<file path="src/rtl/posit_to_int_pipe.sv">
// Three-stage posit(16, es=0) to unsigned 8-bit integer decoder.
// Stage 1 classifies specials, stage 2 decodes the regime, stage 3 scales and rounds.
module posit_to_int_pipe #(
    parameter int N  = 8,
    parameter int P  = 16,
    parameter int es = 0
) (
    input  logic         clk,
    input  logic         rst,
    input  logic         in_valid,
    output logic         in_ready,
    input  logic [P-1:0] in,
    output logic         out_valid,
    input  logic         out_ready,
    output logic [N-1:0] out,
    output logic         out_nar,
    output logic         out_neg,
    output logic         out_sat
);

    localparam int STAGES = 3;
    localparam int BW     = P - 1;          // body width
    localparam int FW     = BW - 1;         // widest possible fraction field
    localparam int RW     = $clog2(P);      // regime run length / fraction length
    localparam int KW     = RW + 1;         // signed scale exponent
    localparam int FB     = BW;             // fractional bits kept while scaling
    localparam int MW     = FB + BW + N;    // scaling workspace
    localparam int IW     = MW - FB;        // integer part width

    localparam logic signed [KW-1:0] K_SAT = KW'(N);
    localparam logic signed [KW-1:0] K_LOW = KW'(-2);

    generate
        if (es != 0) begin : g_es_check
            $error("posit_to_int_pipe supports es = 0 only");
        end
    endgenerate

    typedef struct packed {
        logic          nar;
        logic          neg;
        logic          zero;
        logic [BW-1:0] body;
    } s1_t;

    typedef struct packed {
        logic                 nar;
        logic                 neg;
        logic                 zero;
        logic signed [KW-1:0] k;
        logic [RW-1:0]        fl;
        logic [FW-1:0]        frac;
    } s2_t;

    typedef struct packed {
        logic [N-1:0] val;
        logic         nar;
        logic         neg;
        logic         sat;
    } res_t;

    logic [STAGES:1] vld_pipe;
    logic            advance;
    s1_t             s1_d, s1_q;
    s2_t             s2_d, s2_q;
    res_t            res_d, res_q;

    // Whole pipeline moves as one: any stall at the output freezes every stage.
    assign advance   = !vld_pipe[STAGES] || out_ready;
    assign in_ready  = advance;
    assign out_valid = vld_pipe[STAGES];
    assign out       = res_q.val;
    assign out_nar   = res_q.nar;
    assign out_neg   = res_q.neg;
    assign out_sat   = res_q.sat;

    always_comb begin
        s1_d      = '0;
        s1_d.nar  = (in == {1'b1, {(P-1){1'b0}}});
        s1_d.neg  = in[P-1] && !s1_d.nar;
        s1_d.zero = (in == '0);
        s1_d.body = in[BW-1:0];
    end

    logic [RW-1:0] run;
    logic          done;
    logic [KW-1:0] kp;

    always_comb begin
        run  = '0;
        done = 1'b0;
        for (int i = BW-1; i >= 0; i--) begin
            if (!done) begin
                if (s1_q.body[i] == s1_q.body[BW-1]) run = run + RW'(1);
                else                                 done = 1'b1;
            end
        end
    end

    always_comb begin
        s2_d      = '0;
        s2_d.nar  = s1_q.nar;
        s2_d.neg  = s1_q.neg;
        s2_d.zero = s1_q.zero;
        kp        = {1'b0, run};
        s2_d.k    = s1_q.body[BW-1] ? $signed(kp - KW'(1)) : $signed(-kp);
        // An all-ones or all-zeros body has no terminator, so no fraction bits remain.
        s2_d.fl   = (run >= RW'(BW-1)) ? '0 : RW'(BW-1) - run;
        s2_d.frac = s1_q.body[FW-1:0] & ~({FW{1'b1}} << s2_d.fl);
    end

    logic signed [KW-1:0] k;
    logic signed [KW:0]   diff;
    logic [KW:0]          sh;
    logic [BW-1:0]        mant;
    logic [MW-1:0]        ext0, ext;
    logic [IW-1:0]        ipart;
    logic                 guard, sticky;
    logic [IW:0]          rounded;

    always_comb begin
        k       = s2_q.k;
        mant    = {1'b0, s2_q.frac} | (BW'(1) << s2_q.fl);
        diff    = $signed({k[KW-1], k}) - $signed({2'b00, s2_q.fl});
        sh      = (diff > 0) ? diff : -diff;
        // Mantissa sits above FB zero bits so a right shift never drops the sticky bits.
        ext0    = {{(MW-FB-BW){1'b0}}, mant, {FB{1'b0}}};
        ext     = (diff > 0) ? (ext0 << sh) : (ext0 >> sh);
        ipart   = ext[MW-1:FB];
        guard   = ext[FB-1];
        sticky  = |ext[FB-2:0];
        rounded = {1'b0, ipart} + {{IW{1'b0}}, guard & (sticky | ipart[0])};

        res_d = '0;
        if (s2_q.nar) begin
            res_d.nar = 1'b1;
        end else if (s2_q.neg) begin
            res_d.neg = 1'b1;
        end else if (s2_q.zero) begin
            res_d.val = '0;
        end else if (k >= K_SAT) begin
            res_d.val = '1;
            res_d.sat = 1'b1;
        end else if (k <= K_LOW) begin
            res_d.val = '0;
        end else if (rounded > {{(IW-N+1){1'b0}}, {N{1'b1}}}) begin
            res_d.val = '1;
            res_d.sat = 1'b1;
        end else begin
            res_d.val = rounded[N-1:0];
        end
    end

    always_ff @(posedge clk or posedge rst) begin
        if (rst) begin
            vld_pipe <= '0;
            s1_q     <= '0;
            s2_q     <= '0;
            res_q    <= '0;
        end else if (advance) begin
            vld_pipe <= {vld_pipe[STAGES-1:1], in_valid};
            s1_q     <= s1_d;
            s2_q     <= s2_d;
            res_q    <= res_d;
        end
    end

endmodule

</file>
<file path="config.mk">
export PLATFORM = asap7
export DESIGN_NAME = posit_to_int_pipe
export DESIGN_NICKNAME = d
export VERILOG_FILES = /design/src/rtl/posit_to_int_pipe.sv
export SDC_FILE = /design/constraint.sdc
export NUM_CORES = 1
export LEC_CHECK = 0
export ABC_AREA = 0
export BUFFER_PORTS_ARGS = -buffer_cell BUFx2_ASAP7_75t_R
export CAP_MARGIN = 20
export CORE_ASPECT_RATIO = 1.1
export CORE_MARGIN = 0.5
export CORE_UTILIZATION = 43
export CORNER = TC
export CTS_BUF_LIST = BUFx4_ASAP7_75t_R BUFx8_ASAP7_75t_R
export DETAILED_ROUTE_END_ITERATION = 10
export HOLD_SLACK_MARGIN = 15.0
export PLACE_DENSITY = 0.68
export SYNTH_ARGS = -nofsm -noshare
export SYNTH_HDL_FRONTEND = slang
export SYNTH_SLANG_ARGS = --single-unit
</file>
<file path="constraint.sdc">
# times in ps, capacitances in fF
create_clock -name clk -period 820 [get_ports clk]
set_input_delay 82 -clock clk [delete_from_list [all_inputs] [get_ports clk]]
set_output_delay 82 -clock clk [all_outputs]
set_load 0.5 [all_outputs]
</file>
==> run_results.csv, run 1 <==
group,metric,value,unit
run_status,status,"finished, final reports clean",
timing,grt_setup_unrepaired,"no",
setup_path,slowest_delay,127,ps
setup_path,cp_data_required_time,863,ps
global_routing,grt.busiest_layer,"M2",
setup_path,crit_chain,"INVx1 -> AND2x2 -> INVx1 -> FAx1 -> INVx1 -> BUFx3 -> AND2x2 -> AO211x2 -> AND2x2 -> AO21x1 -> AO21x1 -> AOI211x1 -> OR5x1 -> OR4x1 -> AOI21x1 -> AO211x2",
setup_path,critPathMaxFanout,24,
floorplan,start_util,44.0,%
timing,fmax,1340,MHz
worst_hold_path,min_to,"s1_q[7]",
timing,hold_viol,0,
clocking,path_clk_slew,22,ps
worst_hold_path,holdCritStartpoint,"in[7]",
clocking,clock-sinks,57,
placed_design,dp_hpwl,1410,microns
floorplan,core,195,sq um
timing,tightest_slew,245,ps
global_routing,grt_pass1_vias,5886,
finish,final_nets,795,
global_routing,use_m2,23.2,%
yosys,synth.distinct_cells,50,
routing,num_vias,6778,
clocking,cts-root-buf,"BUFx4",
placed_design,port_buffers,32,
flow_run,maxCapViolations,0,
clocking,clkLatencyLatePin,63,ps
placed_design,gp_congestion,0.595,
timing,finalMaxSlewViolations,0,
setup_path,rr_worst_depth,16,
timing,fin_skew,4.91,ps
yosys,synth_top_area_share,25.1,%
clocking,cts_tree,"done",
routing,m4_length,132,microns
floorplan,die_x,14.5,microns
clocking,htreeDepth,3,
setup_path,r2r_start,"s2_q[14]",
global_routing,use_m4,1.80,%
yosys,ys_warn_count,1,
floorplan,die-area,229,sq um
clocking,hold_buffers,0,
timing,finalCriticalPeriod,745,ps
setup_path,crit_type,"flop to flop",
finish,final_cell_mix,"AO21x1, INVx1, DFFASRHQNx1, TIEHIx1, AND2x2",
floorplan,die_h,15.8,microns
timing,finalSetupTns,0,ps
yosys,ys_seq_elements,57,
clocking,cts_buffers,9,
routing,m3_length,946,microns
setup_path,r2r_end,"out[0]",
yosys,ys_seq_area_share,25.1,%
global_routing,grt_max_degree,58,
clocking,ctsLongestPathBuffers,2,
finish,final_common_cell,"AO21x1",
floorplan,num_rows,54,
global_routing,grt_pass1_wl,2930,microns
clocking,post-cts-setup-buffer-count,0,
finish,drive_gt1_share,32.4,%
routing,first_pass_iters,4,
routing,vias_per_cell,7.65,
worst_hold_path,hold_path_depth,2,
yosys,async_flop_share,100,%
finish,antenna_cells,0,
routing,drt_iter0_markers,179,
global_routing,grt_use_m3,20.6,%
yosys,synth_cells,714,
finish,area_growth,6.85,%
yosys,synth_area_leaders,"DFFASRHQNx1, AO21x1, AND2x2",
setup_path,start_kind,"flop",
global_routing,grt.overflow.total,0,
setup_path,cp_top_family,"compound AO/OA/AOI/OAI gates",
yosys,synth_top_area_cell,"DFFASRHQNx1",
timing,post-route-period-util,90.8,%
routing,m2Wirelength,717,microns
floorplan,io_pins,33,
setup_path,cp.buffers_inverters,4,
timing,max_slew_margin,23.3,%
setup_path,crit_path_end_kind,"flop",
routing,wl,1850,microns
timing,finalSetupViolations,0,
routing,drc,0,
routing,wl_per_cell,2.09,microns
global_routing,gr-usage-all-layers,9.92,%
yosys,synth_area_per_cell,0.120,sq um
worst_hold_path,holdCritPathClass,"input port to flop",
clocking,cts_resized,0,
routing,drtAntennaViolNets,0,
setup_path,cp.arrival,788,ps
yosys,synthFlopType,"DFFASRHQNx1",
setup_path,rrSetupSlack,75,ps
yosys,netlist_area,86.0,sq um
setup_path,slowest_stage,"FAx1",
## worst max path at each step
stage,endpoint,cells past startpoint,from
after CTS,out[0],16,s2_q[14]
final,out[0],16,s2_q[14]
after global routing,out[0],16,s2_q[14]
after detailed placement,out[2],16,s2_q[14]
after global placement,out[2],16,s2_q[14]
after floorplan,out[1],17,s2_q[14]
## flip-flops by register name, indices dropped and copies added (netlist names)
register / count
out_sat: 1
vld_pipe: 3
out: 8
s1_q: 18
k: 5
out_nar: 1
out_neg: 1
s2_q: 20
## per-layer routing
| metal | up-vias | share of wire [%] |
|---|---|---|
| M1 | 2587 | - |
| M2 | 3764 | 39 |
| M3 | 377 | 51 |
| M4 | 50 | 7.1 |
| M5 | 0 | 2.9 |
| M6 | 0 | 0 |
| M7 | - | 0 |
## Yosys cell counts, types with 2 or more instances
cell type and count:
AND2x2 51, AND3x1 32, AND4x1 8, AND5x1 3, AO211x2 3, AO21x1 77
AO21x2 2, AO221x1 2, AO221x2 6, AO22x1 8, AO32x1 7, AOI211x1 8
AOI21x1 22, AOI22x1 6, BUFx2 35, BUFx3 5, BUFx4f 2, BUFx6f 7
DFFASRHQNx1 57, INVx1 63, MAJx2 2, NAND2x1 38, NAND3x1 2, NOR2x1 39
OA211x2 21, OA21x2 42, OA22x2 6, OA31x2 3, OAI21x1 28, OAI22x1 6
OR2x2 23, OR3x1 42, OR4x1 18, OR5x1 3, XNOR2x2 17, XOR2x2 6
## kinds of logic (layout without fill, tap and decap cells)
kind of cell	Yosys count	after routing	share of synthesized area (%)
and+or+nand+nor	264	264	28.1
AOI/OAI and AO/OA	250	250	33.2
buffers and inverters	116	124	8.70
DFF	57	57	25.1
xor gates and xnor gates	23	23	4.29
adders and majority gates	3	3	0.543
other	1	57	0.0509
## worst register-to-register path: cells and delay by family, from the launching register on
family / cells / stage delay (ps)
compound gates: 6 / 215
buf+inv: 4 / 127
fa+ha+maj: 1 / 128
simple gates: 5 / 196
flops: 1 / 61
## per-stage QoR
stage | utilization, % | cell area [sq um] | instances | setup WS, ps | hold WS (ps)
2_1_floorplan | - | 88.4 | 770 | 189 | 53.2
3_5_place_dp | 46.3 | 90.4 | 871 | 85.0 | 54.5
5_1_grt | 47.0 | 91.9 | 886 | 47.3 | 34.0
3_3_place_gp | 46.3 | 90.4 | 871 | 100 | 54.9
4_1_cts | 47.0 | 91.9 | 886 | 82.3 | 36.2
6_report | 47.0 | 91.9 | 886 | 75.3 | 37.8
## layout make-up
class                      instances  area (sq um)
inverter                          66          3.00
tap                              108          3.15
timing repair buffer              43          3.30
multi-input combinational        540          56.8
clock buffer                      10          1.09
sequential                        57          21.6
clock inverter                     5         0.379
tie                               57          2.49
fill                            1075           103
Power of run 1 is not shown: default switching activity piles up to over one toggle a cycle in this logic, so the estimate is an artifact.
==> run 2: changes to the inputs <==
Settings changed: BUFFER_PORTS_ARGS -buffer_cell BUFx2_ASAP7_75t_R to -buffer_cell BUFx4_ASAP7_75t_R.
==> run 2 against run 1 <==
  * Worst setup slack better by 13 ps
  * Worst hold slack gained 3.5 ps
  * Sequential cell count unchanged
  * Critical endpoint is now out[4]
==> run_results.csv, run 2 (synthesis results as in run 1) <==
group,metric,value,unit
run_status,status,"finished, final reports clean",
floorplan,io_pins,33,
global_routing,grt.overflow.total,0,
clocking,hold_buffers,0,
clocking,cts-root-buf,"BUFx4",
global_routing,grt_pass1_wl,2950,microns
floorplan,num_rows,54,
finish,area_growth,8.06,%
clocking,cts_resized,0,
clocking,clock-sinks,57,
placed_design,dp.cells,868,
clocking,htreeDepth,3,
clocking,path_clk_slew,25,ps
finish,seq_area,21.6,sq um
setup_path,cp.arrival,779,ps
finish,multiInputGateArea,56.8,sq um
clocking,clkLatencyLatePin,65,ps
setup_path,crit_type,"flop to flop",
timing,grt_setup_unrepaired,"no",
floorplan,die-area,229,sq um
global_routing,grt_pass1_vias,5974,
finish,largest_register_ff_count,20,
routing,first_pass_iters,4,
clocking,cts_tree,"done",
timing,hold_viol,0,
timing,max_slew_margin,20.8,%
worst_hold_path,hold_path_depth,2,
clocking,ctsLongestPathBuffers,2,
finish,finalNonFillerCells,884,
floorplan,core,195,sq um
routing,wl_per_cell,2.09,microns
flow_run,maxCapViolations,0,
timing,finalMaxSlewViolations,0,
floorplan,die_x,14.5,microns
finish,n_fill_cell,1050,
placed_design,port_buffers,32,
placed_design,gp_congestion,0.602,
global_routing,gr-usage-all-layers,9.96,%
routing,wl,1850,microns
setup_path,critPathMaxFanout,28,
global_routing,grt_max_degree,58,
finish,final_nets,792,
finish,final_common_cell,"AO21x1",
routing,num_vias,6700,
routing,vias_per_cell,7.58,
finish,largest-register,"s2_q",
setup_path,rr_worst_depth,14,
timing,tightest_slew,253,ps
placed_design,dp_hpwl,1410,microns
finish,drive_gt1_share,32.2,%
timing,finalCriticalPeriod,732,ps
timing,finalSetupTns,0,ps
setup_path,start_kind,"flop",
setup_path,cp_data_required_time,867,ps
worst_hold_path,holdCritPathClass,"input port to flop",
timing,fin_skew,5.34,ps
setup_path,crit_path_end_kind,"flop",
clocking,cts_buffers,9,
floorplan,die_h,15.8,microns
timing,post-route-period-util,89.3,%
timing,finalSetupViolations,0,
routing,drt_iter0_markers,205,
timing,fmax,1370,MHz
floorplan,start_util,44.0,%
finish,final_cell_mix,"AO21x1, INVx1, DFFASRHQNx1, TIEHIx1, AND2x2",
routing,drc,0,
clocking,post-cts-setup-buffer-count,0,
finish,antenna_cells,0,
routing,drtAntennaViolNets,0,
## run 2: final timing paths
kind / start / to / slack (ps)
setup / recovery: k[0] / out[4] / 88
hold / removal: in_valid / vld_pipe[1] / 41
setup reg to reg: k[0] / out[4] / 88
hold reg to reg: vld_pipe[2] / vld_pipe[3] / 54
max in group asynchronous: rst / s2_q[7] / 685
min in group asynchronous: rst / s1_q[0] / 78
## run 2: per-layer routing
metal  wire (microns)  track usage [%]  share of wire [%]
M4                138             1.99                7.5
M2                723             23.2                 39
M7                  0                0                  0
M6                  0                0                  0
M5                 28             1.74                1.5
M3                956             21.2                 52
## run 2: metrics by stage
step / cell area, sq um / setup slack, ps / hold slack, ps / util, %
3_3_place_gp: 91.1 / 102 / 54.6 / 46.7
6_report: 92.9 / 87.8 / 41.3 / 47.6
4_1_cts: 92.9 / 93.6 / 39.9 / 47.6
3_5_place_dp: 91.1 / 94.4 / 55.4 / 46.7
2_1_floorplan: 88.4 / 189 / 53.2 / -
5_1_grt: 92.9 / 62.8 / 36.0 / 47.6
## run 2: worst max-delay path, stage by stage, from the launching register on
cell and delay [ps]:
DFFASRHQNx1 94, AND2x2 39, INVx1 29, FAx1 43, MAJx2 42, AO21x1 75
AND3x2 53, OR2x2 64, AND2x2 34, AO21x1 28, AOI211x1 34, OR5x1 60
OR4x1 44, AOI21x1 32, AO221x2 35
## run 2: cell type report
type | count | area share (%)
flip-flops and latches | 57 | 23.3
multi-input cells | 540 | 61.2
inverters | 66 | 3.23
tie cells | 57 | 2.68
clock inverters | 7 | 0.926
well taps | 108 | 3.39
repair buffers | 40 | 4.33
clock buffers | 9 | 0.989
Power of run 2 is left out for the same reason.
==> run 3: changes to the inputs <==
Settings changed: CORE_MARGIN 0.5 to unset, SETUP_SLACK_MARGIN set to 10.0.
Clock period 820 ps to 680 ps, I/O delays scaled along.
==> run 3 against run 2 <==
  * Die area is 14% higher
  * Core utilization is 0.15 points higher
  * Clock-buffer cell count stayed put
  * Maximum frequency is 15% higher
  * Critical path type unchanged
  * Highest routed layer unchanged
==> run_results.csv, run 3 (synthesis results as in run 1) <==
group,metric,value,unit
run_status,status,"finished, final reports clean",
finish,final_cell_mix,"AO21x1, INVx1, DFFASRHQNx1, TIEHIx1, AND2x2",
global_routing,grt_use_m3,19.2,%
worst_hold_path,holdCritStartpoint,"in_valid",
timing,max_slew_margin,23.2,%
timing,grt_setup_unrepaired,"no",
global_routing,gr-usage-all-layers,8.80,%
timing,fin_skew,4.88,ps
setup_path,crit_path_end_kind,"flop",
setup_path,critPathMaxFanout,20,
floorplan,die_h,16.8,microns
setup_path,cp_data_required_time,727,ps
finish,drive_gt1_share,33.3,%
finish,multiInputGateArea,56.8,sq um
worst_hold_path,hold_path_depth,2,
timing,finalMaxSlewViolations,0,
routing,num_vias,6698,
global_routing,use_m4,2.12,%
timing,finalCriticalPeriod,636,ps
timing,tightest_slew,246,ps
placed_design,gp_congestion,0.588,
routing,first_pass_iters,4,
placed_design,dp_hpwl,1450,microns
floorplan,io_pins,33,
clocking,path_clk_slew,23,ps
clocking,cts_tree,"done",
finish,final_nets,803,
setup_path,r2r_start,"s2_q[14]",
finish,largest-register,"s2_q",
finish,n_fill_cell,1053,
placed_design,port_buffers,32,
finish,final_common_cell,"AO21x1",
clocking,cts-root-buf,"BUFx4",
timing,finalSetupViolations,0,
floorplan,start_util,43.8,%
routing,wl_per_cell,2.09,microns
clocking,htreeDepth,3,
setup_path,crit_type,"flop to flop",
global_routing,grt_max_degree,58,
timing,post-route-period-util,93.6,%
flow_run,maxCapViolations,0,
setup_path,rrSetupSlack,44,ps
routing,drt_iter0_markers,180,
clocking,ctsLongestPathBuffers,2,
global_routing,grt.overflow.total,0,
worst_hold_path,holdCritPathClass,"input port to flop",
timing,finalSetupTns,0,ps
timing,fmax,1570,MHz
finish,seq_area,21.6,sq um
floorplan,die_x,15.5,microns
floorplan,core,196,sq um
finish,largest_register_ff_count,20,
clocking,clkLatencyLatePin,64,ps
floorplan,die-area,261,sq um
setup_path,rr_worst_depth,17,
routing,vias_per_cell,7.48,
finish,antenna_cells,0,
clocking,clock-sinks,57,
routing,drtAntennaViolNets,0,
clocking,cts_buffers,9,
finish,area_growth,8.84,%
timing,hold_viol,0,
floorplan,num_rows,54,
routing,wl,1870,microns
setup_path,r2r_end,"out[1]",
global_routing,grt.busiest_layer,"M3",
global_routing,grt_pass1_wl,3010,microns
global_routing,use_m2,18.9,%
setup_path,cp.arrival,683,ps
worst_hold_path,min_to,"vld_pipe[1]",
routing,drc,0,
setup_path,start_kind,"flop",
global_routing,grt_pass1_vias,6129,
-- run 3: critical path, cell delays in order (launching register included) --
cell	delay (ps)
DFFASRHQNx1	63
INVx1	23
AND2x2	28
INVx1	16
FAx1	55
BUFx3	28
INVx1	17
NAND2x1	13
OA211x2	65
BUFx6f	41
NOR2x1	14
AO21x1	32
AOI21x1	16
OA31x2	33
OR5x1	61
OR4x1	44
AOI21x1	31
AO221x2	34
-- run 3: worst max path at each step --
| stage | start | end | slack, ps |
|---|---|---|---|
| finish | s2_q[14] | out[1] | 44 |
| global route | s2_q[14] | out[1] | 17 |
| CTS | s2_q[14] | out[3] | 31 |
| detailed placement | s2_q[14] | out[3] | 4 |
| global placement | s2_q[14] | out[2] | 16 |
| floorplan | s2_q[14] | out[1] | 49 |
-- run 3: cell type report --
type,instances,area share [%]
Multi-Input combinational cell,540,60.8
Sequential cell,57,23.1
Timing Repair Buffer,51,5.33
Tap cell,108,3.37
Inverter,66,3.21
Tie cell,57,2.66
Clock buffer,9,0.982
Clock inverter,7,0.592
-- run 3: stage by stage --
| step | hold WS [ps] | instance area, sq um | setup WS (ps) | cells | util, % |
|---|---|---|---|---|---|
| after global routing | 24.9 | 93.6 | 17.5 | 895 | 47.7 |
| final | 29.3 | 93.6 | 43.8 | 895 | 47.7 |
| after detailed placement | 55.5 | 92.0 | 4.35 | 878 | 46.9 |
| after CTS | 26.3 | 93.5 | 30.8 | 895 | 47.7 |
| after floorplan | 53.2 | 88.4 | 49.4 | 770 | - |
| after global placement | 54.9 | 92.0 | 15.6 | 878 | 46.9 |
-- run 3: repair_timing --
action | CTS | global route
setup buffers | 1 | 0
gates resized for setup | 0 | 1
setup endpoints to repair | 7 | 7
hold buffers | 0 | 0
gates cloned | 0 | 0
pin swaps | 1 | 0
-- run 3: routing by layer --
layer	share of wire [%]	wire, microns
M3	53	984
M2	37	700
M6	0	0
M5	3.0	56
M4	6.9	130
M7	0	0
Power of run 3 is left out for the same reason.
